### src/rtl/calc_pkg.sv
// Shared constants and types for the calc neuron aggregator.
// Latency: n/a (declarations only).
// Backpressure: n/a (no flow control in this block).
package calc_pkg;

   localparam int unsigned CALC_ALU_WIDTH = 12;
   localparam int unsigned CALC_N_INPUTS  = 784;
   localparam int unsigned CALC_THRESHOLD = CALC_N_INPUTS / 2;

   typedef logic [CALC_ALU_WIDTH-1:0] calc_acc_t;

endpackage

### src/rtl/calc_sign_act.sv
// Sign-style binary activation: fires when the mismatch count is at or below THRESHOLD.
// Latency: combinational, zero cycles.
// Backpressure: none; output follows acc continuously.
module calc_sign_act #(
   parameter int unsigned WIDTH     = 12,
   parameter int unsigned THRESHOLD = 392
) (
   input  logic [WIDTH-1:0] acc,
   output logic             acted
);

   // Compare at 32 bits so a THRESHOLD wider than acc is handled without truncation.
   always_comb begin
      acted = (32'(acc) <= THRESHOLD);
   end

endmodule

### src/rtl/calc.sv
// BNN neuron aggregator: counts XOR mismatch bits and exposes count plus binary activation.
// Latency: an input sampled at edge k is visible right after edge k (1 clock).
// Backpressure: none; accumulates every cycle calc_1 is high. Macro CALC_SAT_EN selects saturation over wrap.
module calc
   import calc_pkg::*;
#(
   parameter int unsigned alu_width = CALC_ALU_WIDTH,
   parameter int unsigned N_INPUTS  = CALC_N_INPUTS,
   parameter int unsigned THRESHOLD = N_INPUTS / 2
) (
   input  logic                 clk,
   input  logic                 rst,
   input  logic                 calc_1,
   input  logic                 calc_in,
   output logic [alu_width-1:0] agg_out2alu,
   output logic                 agg_out_acted
);

   logic [alu_width-1:0] acc;
   logic [alu_width-1:0] acc_inc;

   // Product bit zero-extended to accumulator width.
   always_comb begin
      acc_inc = {{(alu_width-1){1'b0}}, calc_in};
   end

   // Accumulator: reset beats enable, so a product arriving with rst is dropped.
   always_ff @(posedge clk) begin
      if (rst) begin
         acc <= '0;
      end else if (calc_1) begin
`ifdef CALC_SAT_EN
         // Hold at full scale instead of wrapping back to a small count.
         if (acc != '1) begin
            acc <= acc + acc_inc;
         end
`else
         acc <= acc + acc_inc;
`endif
      end
   end

   assign agg_out2alu = acc;

   calc_sign_act #(
      .WIDTH     (alu_width),
      .THRESHOLD (THRESHOLD)
   ) u_sign_act (
      .acc   (acc),
      .acted (agg_out_acted)
   );

endmodule

### config.mk
export PLATFORM = ihp-sg13g2
export DESIGN_NAME = calc
export DESIGN_NICKNAME = d
export VERILOG_FILES = /design/src/rtl/calc_pkg.sv /design/src/rtl/calc_sign_act.sv /design/src/rtl/calc.sv
export SDC_FILE = /design/constraint.sdc
export NUM_CORES = 1
export LEC_CHECK = 0
export BUFFER_PORTS_ARGS = -buffer_cell sg13g2_buf_2
export CAP_MARGIN = 10
export CELL_PAD_IN_SITES_DETAIL_PLACEMENT = 0
export CELL_PAD_IN_SITES_GLOBAL_PLACEMENT = 2
export CORE_AREA = 20 20 83 86
export CTS_CLUSTER_DIAMETER = 50
export DETAILED_ROUTE_END_ITERATION = 6
export DIE_AREA = 0 0 103 106
export GPL_TIMING_DRIVEN = 0
export HOLD_SLACK_MARGIN = 0.03
export PLACE_DENSITY = 0.81
export SYNTH_ARGS = -nofsm -noshare
export SYNTH_HDL_FRONTEND = slang
export SYNTH_SLANG_ARGS = --single-unit
### constraint.sdc
create_clock -name clk -period 2.1 [get_ports clk]
set_clock_uncertainty 0.05 [all_clocks]
set_input_delay 0.63 -clock clk [delete_from_list [all_inputs] [get_ports clk]]
set_output_delay 0.63 -clock clk [all_outputs]
set_load 0.005 [all_outputs]
### Word-level counts from Yosys, hierarchy flattened

Index checks and enable logic that the tools add are counted.
Widths: inputs -> output; s select.

* register bits: 12
* input bits: 4
* word-level logic and storage cells: 3

* add/sub/neg operators: 1
* order comparisons: 1

Operator list (number)
* $add 12x1->12: 1
* $le 12x9->1 const B: 1

### Longest topological paths before layout

Gate-level depths: netlist of the first run.

* depth after elaboration: 1
* mapped depth: 4
* mapped depth without buffers: 3

### Cells and area by module

Synthesis of the first run repeated with hierarchy kept, for this count alone.

* cells, all modules: 73
* area total of the unflattened synthesis: 1219.3 um^2

By module, submodules not included
* calc: instances 1, cells each 67, area each 1144.9 um^2, sequential area each 587.9 um^2
* calc_sign_act: instances 1, cells each 6, area each 74.4 um^2, sequential area each 0.0 um^2

### Worst setup path after synthesis of the first run

Ideal clock, no wire load.

* path type: input-to-reg
* start point: in calc_in
* end point: reg acc[8], in the netlist agg_out2alu[8]
* library setup time: 0.122 ns
* arrival time: 1.270 ns
* slack: 0.658 ns
* cell stages on the path: 4
* path buffers: 1
* path through: nand4_1 buf_4 nor4_1 mux2_1

* longest elaborated chain between the ends: 1

Ends and longest elaborated chain
* start: declaration: line calc.sv:14 `input logic calc_in,`
* $add 12x1->12: line calc.sv:38 `acc <= acc + acc_inc;`
* end signal: assignment: line calc.sv:38
* end: declaration: line calc.sv:19 `logic [alu_width-1:0] acc;`

No other way between the ends.
A chain may end at the register's enable or synchronous reset.

### Worst setup path after layout of the first run

* start point: in calc_in
* end point: reg acc[9], in the netlist agg_out2alu[9]

The elaborated chain is that of the path after synthesis.

==> impl_metrics.env, run 1 <==
export IMPL_cts_buffer_depth=2
export IMPL_slew_headroom=0.9203
export IMPL_h_tree_depth=1
export IMPL_powerDensity_mw_per_mm2=268.0
export IMPL_syn_area_per_cell_sq_um=16.28
export IMPL_ys_flop_type="dfrbpq_1"
export IMPL_die_area_sq_mm=0.01092
export IMPL_start_kind="primary input"
export IMPL_setup_viol=0
export IMPL_required_ns=2.11
export IMPL_synthCells=75
export IMPL_power_total_mw=0.4001
export IMPL_cts_made_buffers=3
export IMPL_drc=0
export IMPL_netlist_area_sq_mm=0.001221
export IMPL_hold_depth=2
export IMPL_min_from="agg_out2alu[3]"
export IMPL_well_tap_count=0
export IMPL_synth_area_leaders="dfrbpq_1, mux2_1, nor2_1"
export IMPL_grt_max_degree=9
export IMPL_die_w_um=103
export IMPL_synth_top_area_frac=0.4814
export IMPL_hold_viol_final=0
export IMPL_die_h_um=106
export IMPL_post_drt_wl_per_cell_um=19.75
export IMPL_dp_final_hpwl_um=1753
export IMPL_rsz0062_at_grt="no"
export IMPL_grt_pass1_vias=593
export IMPL_synth_most_common_cell="dfrbpq_1"
export IMPL_crit_slowest_cell="nor4_1"
export IMPL_seq_power_share=0.777
export IMPL_comb_power_share=0.040
export IMPL_io_buffers=15
export IMPL_rr_worst_depth=5
export IMPL_totalWireLength_um=2133
export IMPL_area_sequential_sq_um=587.9
export IMPL_drt_iter0_markers=40
export IMPL_arrival_ns=1.59
export IMPL_multi_input_area_sq_um=575.2
export IMPL_fill_cells=256
export IMPL_fmax_mhz=633.0
export IMPL_dr_pass1_iters=4
export IMPL_report_final_slew_viol_count=0
export IMPL_p_int_mw=0.3437
export IMPL_cts_setup_buffers=0
export IMPL_largest_reg_flops=12
export IMPL_status="finished, final reports clean"
export IMPL_cp_slowest_stage_delay_ns=0.22
export IMPL_wl_metal3_um=886
export IMPL_rrSetupSlack_ns=0.79
export IMPL_antenna_found_initial=0
export IMPL_critical_path_class="in2reg"
export IMPL_n_antenna_cell=0
export IMPL_wl_metal4_um=43
export IMPL_rr_endpoint="agg_out2alu[9]"
export IMPL_holdPathEnd="agg_out2alu[3]"
export IMPL_crit_reg2reg_launch="agg_out2alu[0]"
export IMPL_path_max_fanout=8
export IMPL_ctsResizeCount=0
export IMPL_drive_gt1_frac=0.1852
export IMPL_via_count=567
export IMPL_tightest_slew_ns=0.1999
export IMPL_drv_fanout=0
export IMPL_min_period_ns=1.580
export IMPL_leakage_nw=144.1
export IMPL_fin_nets=114
export IMPL_ant_nets=0
export IMPL_insertion_delay_ns=0.16
export IMPL_synth_top_area_cell="dfrbpq_1"
export IMPL_p_sw_frac=0.1406
export IMPL_gp_congestion=0.4847
export IMPL_seq_area_frac_synth=0.4814
export IMPL_rows=16
export IMPL_overflow=0
export IMPL_grt_first_pass_wirelength_um=3506
export IMPL_vias_per_cell=5.250
export IMPL_switchingPower_mw=0.05626
export IMPL_groute_usage_overall=0.02986
export IMPL_boundaryPins=17
export IMPL_fp_coreArea_sq_mm=0.003774
export IMPL_drt_metal2_wl_um=1203
export IMPL_cts_root_buf="buf_2"
export IMPL_cts_sinks=12
export IMPL_ir_worst_vdd_v=0.001048
export IMPL_maxCapViolations=0
export IMPL_start_util=0.3236
export IMPL_cts_hold_buf=0
export IMPL_synth_common_cells="dfrbpq_1, nor2_1, mux2_1"
export IMPL_cp_end_kind="register"
export IMPL_ys_types=21
export IMPL_power_frac_clock=0.183
export IMPL_ys_ff_latch=12
export IMPL_hp_class="reg2reg"
export IMPL_tns_ns=0
export IMPL_area_growth_pct=22.29
export IMPL_crit_chain="buf_2, nand4_1, buf_4, buf_1, nor4_1, mux2_1"
export IMPL_yosysWarnings=1
export IMPL_cts_tree="built"
export IMPL_final_period_utilization=0.7523
export IMPL_path_clk_slew_ns=0.07
## stage by stage
stage | instances | hold slack, ns | utilization | cell area (sq um) | setup slack [ns]
3_3_place_gp | 101 | 0.2710 | 0.3808 | 1437 | 0.4906
2_1_floorplan | 86 | 0.2589 | - | 1301 | 0.6579
5_1_grt | 108 | 0.3405 | 0.3957 | 1493 | 0.5151
6_report | 108 | 0.2964 | 0.3957 | 1493 | 0.5202
3_5_place_dp | 105 | 0.2762 | 0.3885 | 1466 | 0.3360
4_1_cts | 108 | 0.2972 | 0.3957 | 1493 | 0.5302
## worst max-delay path by stage
stage / slack (ns) / cells past startpoint / to / from
floorplan: 0.66 / 4 / agg_out2alu[8] / calc_in
global placement: 0.49 / 5 / agg_out2alu[9] / calc_in
detailed placement: 0.34 / 6 / agg_out2alu[9] / calc_in
CTS: 0.53 / 6 / agg_out2alu[9] / calc_in
global route: 0.52 / 6 / agg_out2alu[9] / calc_in
finish: 0.52 / 6 / agg_out2alu[9] / calc_in
## cells in the final DEF, fill, tap and decap left out
cell type  count
buf_2         18
dfrbpq_1      12
tiehi         12
nor2_1        11
mux2_1         7
buf_1          6
nor2b_1        6
nor3_1         5
inv_1          4
nand2_1        4
nor4_1         4
o21ai_1        3
a21oi_1        3
nand3_1        3
nand4_1        2
xor2_1         2
and2_1         1
or3_1          1
buf_4          1
xnor2_1        1
or3_2          1
nand3b_1       1
## critical path: cells and delay by family
family,cells,cell delay [ns]
AND/OR/NAND/NOR,2,0.41
buffers and inverters,3,0.34
multiplexers,1,0.20
## per-layer routing
layer   up-vias  share of wire  global-route usage
Metal4        0          0.020                   0
Metal2      234           0.56             0.08092
Metal1      323              -                   -
Metal5        -              0                   0
Metal3       10           0.42             0.04411
## kinds of logic (layout without fill, tap and decap cells)
group	count (synthesis)	in the layout	synth area share
AND/OR/NAND/NOR	39	39	0.2868
flip-flops	12	12	0.4814
multiplexers	7	7	0.1040
buffers and inverters	7	29	0.04160
AO/OA/AOI/OAI	6	6	0.04458
XOR/XNOR	3	3	0.03566
other	1	12	0.005944
## power groups by stage
stage / Clock, mW / Sequential (mW) / Combinational, mW
2_1_floorplan: 0 / 0.317 / 0.00949
3_3_place_gp: 0 / 0.317 / 0.0148
3_5_place_dp: 0 / 0.317 / 0.0158
4_1_cts: 0.0787 / 0.310 / 0.0159
5_1_grt: 0.0875 / 0.310 / 0.0186
6_report: 0.0734 / 0.311 / 0.0159
## area by class of cell
| class | instances | area share |
|---|---|---|
| Tie cell | 12 | 0.05832 |
| Buffer | 3 | 0.01944 |
| Inverter | 4 | 0.01458 |
| Sequential cell | 12 | 0.3937 |
| Multi-Input combinational cell | 55 | 0.3852 |
| Timing Repair Buffer | 19 | 0.1106 |
| Clock buffer | 3 | 0.01823 |
(Power assumes the default switching activity.)
==> run 2: changes to the inputs <==
Settings changed: CORE_AREA 20 20 83 86 to unset, CORE_MARGIN set to 20, CORE_UTILIZATION set to 31, DIE_AREA 0 0 103 106 to unset, PLACE_DENSITY 0.81 to 0.84.
Clock period 2.1 ns to 1.35 ns, I/O delays scaled along.
==> run 2 against run 1 <==
Compared with the run above:
- flip-flop and latch count did not move
- routed wire length rose by 4.4%
- cell count rose by 0.93%
- combinational power rose by 57%
- die area fell by 3.3%
- critical path depth did not move
- worst setup slack got worse by 0.47 ns
- sequential share of layout area fell by 0.19 points
- largest power group unchanged
- highest routed layer unchanged
==> impl_metrics.env, run 2 (synthesized netlist as in run 1, its figures left out) <==
export IMPL_setup_slack_ns=0.05014
export IMPL_rrSetupSlack_ns=0.09
export IMPL_via_count=556
export IMPL_die_h_um=102.8
export IMPL_slew_headroom=0.9169
export IMPL_boundaryPins=17
export IMPL_leakage_nw=129.1
export IMPL_ctsResizeCount=0
export IMPL_fp_coreArea_sq_mm=0.003538
export IMPL_start_kind="primary input"
export IMPL_cts_root_buf="buf_2"
export IMPL_drv_fanout=0
export IMPL_n_antenna_cell=0
export IMPL_insertion_delay_ns=0.17
export IMPL_well_tap_count=0
export IMPL_area_sequential_sq_um=587.9
export IMPL_multi_input_area_sq_um=575.2
export IMPL_hp_class="reg2reg"
export IMPL_drive_gt1_frac=0.1835
export IMPL_post_drt_wl_per_cell_um=20.43
export IMPL_overflow=0
export IMPL_cts_tree="built"
export IMPL_die_area_sq_mm=0.01056
export IMPL_final_cell_mix="buf_2, dfrbpq_1, tiehi"
export IMPL_ant_nets=0
export IMPL_groute_usage_overall=0.03008
export IMPL_dp_final_hpwl_um=1722
export IMPL_power_total_mw=0.6240
export IMPL_required_ns=1.36
export IMPL_io_buffers=15
export IMPL_arrival_ns=1.31
export IMPL_antenna_found_initial=0
export IMPL_report_final_slew_viol_count=0
export IMPL_fmax_mhz=769.3
export IMPL_grt_max_degree=9
export IMPL_grt_pass1_vias=572
export IMPL_cts_made_buffers=3
export IMPL_place_area_sq_mm=0.001466
export IMPL_setup_viol=0
export IMPL_hold_depth=2
export IMPL_dr_pass1_iters=4
export IMPL_cp_end_kind="register"
export IMPL_gp_congestion=0.4930
export IMPL_start_util=0.3451
export IMPL_grt_first_pass_wirelength_um=3470
export IMPL_path_max_fanout=8
export IMPL_final_area_sq_mm=0.001501
export IMPL_rows=15
export IMPL_cts_buffer_depth=2
export IMPL_drc=0
export IMPL_path_clk_slew_ns=0.07
export IMPL_final_common_cell="buf_2"
export IMPL_dpl_worst_slack_ns=-0.1920
export IMPL_cts_hold_buf=0
export IMPL_vias_per_cell=5.101
export IMPL_final_period_utilization=0.9629
export IMPL_rr_worst_depth=5
export IMPL_drt_iter0_markers=48
export IMPL_area_growth_pct=22.88
export IMPL_ir_worst_vdd_v=0.002258
export IMPL_maxCapViolations=0
export IMPL_largest_reg_flops=12
export IMPL_totalWireLength_um=2227
export IMPL_die_w_um=102.8
export IMPL_status="finished, final reports clean"
export IMPL_hold_viol_final=0
export IMPL_powerDensity_mw_per_mm2=415.9
export IMPL_cts_sinks=12
export IMPL_critical_path_class="in2reg"
export IMPL_min_period_ns=1.300
export IMPL_h_tree_depth=1
export IMPL_tightest_slew_ns=0.2084
export IMPL_fill_cells=234
export IMPL_fin_nets=115
-- run 2: cell count changes in the layout (fill, tap and decap cells not counted) --
| cell | before | now |
|---|---|---|
| buf_1 | 6 | 7 |
-- run 2: per-layer routing --
metal / vias up / share of wire / wire length [um] / global-route usage
Metal5: - / 0 / 0 / 0
Metal1: 324 / - / - / -
Metal2: 223 / 0.53 / 1176 / 0.07636
Metal4: 0 / 0.015 / 33 / 0
Metal3: 9 / 0.46 / 1017 / 0.04767
-- run 2: timing repair --
item	CTS	global route
setup endpoints to repair	0	2
setup buffers	0	1
endpoints found under the hold margin	0	0
-- run 2: final timing paths --
check / from / end
worst min register to register: agg_out2alu[3] / agg_out2alu[3]
worst min-delay path: agg_out2alu[3] / agg_out2alu[3]
worst max-delay path: calc_1 / agg_out2alu[9]
worst max register to register: agg_out2alu[0] / agg_out2alu[9]
-- run 2: cell type report --
cell class / count / share of cell area
multi-input cells: 55 / 0.3833
tie cells: 12 / 0.05804
flip-flops and latches: 12 / 0.3918
clock buffers: 3 / 0.01814
plain buffers: 3 / 0.01935
inverters: 4 / 0.01451
repair buffers: 20 / 0.1149
-- run 2: critical path, stage by stage --
cell,delay [ns]
buf_2,0.06
nand4_1,0.17
buf_4,0.13
buf_1,0.14
nor4_1,0.21
mux2_1,0.20
-- run 2: where the power goes --
part,internal (mW),switching (mW)
sequential,0.481,0.00290
clock,0.0445,0.0709
combinational,0.00948,0.0154
-- run 2: metrics by stage --
step,cells,hold slack [ns],util,TNS [ns]
6_report,109,0.2946,0.4241,0
5_1_grt,109,0.3186,0.4241,-0.01334
4_1_cts,108,0.3004,0.4221,0
3_5_place_dp,105,0.2796,0.4144,-0.5406
3_3_place_gp,101,0.2628,0.4062,-0.09798
2_1_floorplan,86,0.2589,-,0
==> run 3: changes to the inputs <==
Settings changed: CORE_AREA set to 20 20 83 86, CORE_MARGIN 20 to unset, CORE_UTILIZATION 31 to unset, CTS_BUF_LIST set to sg13g2_buf_4, DIE_AREA set to 0 0 103 106, GPL_TIMING_DRIVEN 0 to unset.
==> run 3 against run 2 <==
Compared with the run above:
- cell count down 0.92%
- register-to-register slack improved by 0.21 ns
- routed wire length is 5.7% lower
- critical path type is now reg2out
- critical endpoint is now agg_out_acted
- largest cell class unchanged
- largest power group unchanged
==> impl_metrics.env, run 3 (synthesized netlist as in run 1, its figures left out) <==
export IMPL_dr_pass1_iters=2
export IMPL_tns_ns=0
export IMPL_antenna_found_initial=0
export IMPL_crit_slowest_cell="dfrbpq_1"
export IMPL_rrSetupSlack_ns=0.30
export IMPL_h_tree_depth=1
export IMPL_dpl_worst_slack_ns=0.06762
export IMPL_largest_reg_flops=12
export IMPL_dp_final_hpwl_um=1712
export IMPL_cts_setup_buffers=0
export IMPL_well_tap_count=0
export IMPL_fp_coreArea_sq_mm=0.003774
export IMPL_cts_tree="built"
export IMPL_powerDensity_mw_per_mm2=440.4
export IMPL_path_clk_slew_ns=0.04
export IMPL_fin_nets=114
export IMPL_setup_slack_ns=0.08153
export IMPL_cts_root_buf="buf_4"
export IMPL_boundaryPins=17
export IMPL_cts_buffer_depth=2
export IMPL_vias_per_cell=5.241
export IMPL_fmax_mhz=788.3
export IMPL_io_buffers=16
export IMPL_ctsResizeCount=0
export IMPL_grtUsagemetal3=0.04477
export IMPL_drv_fanout=0
export IMPL_groute_usage_overall=0.02996
export IMPL_report_final_slew_viol_count=0
export IMPL_via_count=566
export IMPL_n_antenna_cell=0
export IMPL_ir_worst_vdd_v=0.001570
export IMPL_die_area_sq_mm=0.01092
export IMPL_grt_busiest_layer="Metal2"
export IMPL_start_kind="register"
export IMPL_timing_critical_path_buf_inv=1
export IMPL_start_util=0.3236
export IMPL_path_max_fanout=7
export IMPL_final_area_sq_mm=0.001511
export IMPL_fill_cells=256
export IMPL_area_growth_pct=23.77
export IMPL_slew_headroom=0.9204
export IMPL_die_h_um=106
export IMPL_final_period_utilization=0.9396
export IMPL_path_delay_family="flip-flops"
export IMPL_grt_max_degree=9
export IMPL_totalWireLength_um=2100
export IMPL_drt_iter0_markers=42
export IMPL_use_metal4=0
export IMPL_hold_viol_final=0
export IMPL_metal2_usage=0.08046
export IMPL_status="finished, final reports clean"
export IMPL_cts_hold_buf=0
export IMPL_required_ns=0.90
export IMPL_final_common_cell="buf_2"
export IMPL_final_cell_mix="buf_2, dfrbpq_1, tiehi"
export IMPL_setup_viol=0
export IMPL_min_period_ns=1.268
export IMPL_die_w_um=103
export IMPL_critical_path_class="reg2out"
export IMPL_ant_nets=0
export IMPL_place_area_sq_mm=0.001468
export IMPL_grt_pass1_vias=588
export IMPL_arrival_ns=0.81
export IMPL_post_drt_wl_per_cell_um=19.44
export IMPL_rsz0062_at_grt="no"
export IMPL_maxCapViolations=0
export IMPL_drive_gt1_frac=0.1944
export IMPL_final_core_util=0.4005
export IMPL_cts_made_buffers=3
export IMPL_crit_chain="nor3_1, o21ai_1, a21oi_1, buf_2"
export IMPL_leakage_nw=144.2
export IMPL_tightest_slew_ns=0.1996
export IMPL_cp_end_kind="output port"
export IMPL_rows=16
export IMPL_overflow=0
export IMPL_insertion_delay_ns=0.17
export IMPL_hp_class="reg2reg"
export IMPL_cts_sinks=12
export IMPL_gp_congestion=0.4718
export IMPL_cp_slowest_stage_delay_ns=0.23
export IMPL_grt_first_pass_wirelength_um=3636
export IMPL_drc=0
## run 3: cell count changes in the layout (fill, tap and decap cells not counted), sizes merged
cell / previous run / this run
buf: 26 / 25
## run 3: tightest hold or removal path, cell delays in order, from the launching register on
cell and delay (ns):
dfrbpq_1 0.21, o21ai_1 0.05, a21oi_1 0.06
## run 3: area by class of cell
type,count,area [sq um],area share
Tie cell,12,87.09,0.05762
Inverter,4,21.77,0.01441
Multi-Input combinational cell,55,575.2,0.3806
Timing Repair Buffer,22,196.0,0.1297
Clock buffer,3,43.55,0.02881
Sequential cell,12,587.9,0.3890
## run 3: metal layers
| metal | vias to the layer above | wire [um] |
|---|---|---|
| Metal1 | 320 | - |
| Metal2 | 246 | 1195 |
| Metal3 | 0 | 904 |
| Metal4 | 0 | 0 |
| Metal5 | - | 0 |
## run 3: path summary, 6_finish.rpt
| kind | from | end | cells after the start |
|---|---|---|---|
| setup reg to reg | agg_out2alu[0] | agg_out2alu[10] | 4 |
| hold reg to reg | agg_out2alu[3] | agg_out2alu[3] | 2 |
| hold / removal | agg_out2alu[3] | agg_out2alu[3] | 2 |
| setup / recovery | agg_out2alu[4] | agg_out_acted | 4 |
## run 3: per-stage QoR
stage / std cells / total power [mW] / hold WS (ns)
floorplan: 86 / 0.5075 / 0.2589
global placement: 105 / 0.5166 / 0.2705
detailed placement: 105 / 0.5168 / 0.2835
CTS: 108 / 0.6724 / 0.2962
global route: 108 / 0.6919 / 0.3377
finish: 108 / 0.6657 / 0.2993
## run 3: where the power goes
| group | switching (mW) | internal, mW | total (mW) |
|---|---|---|---|
| Sequential | 0.00284 | 0.484 | 0.487 |
| Combinational | 0.0146 | 0.00936 | 0.0239 |
| Clock | 0.0730 | 0.0818 | 0.155 |
| Total | 0.0904 | 0.575 | 0.666 |
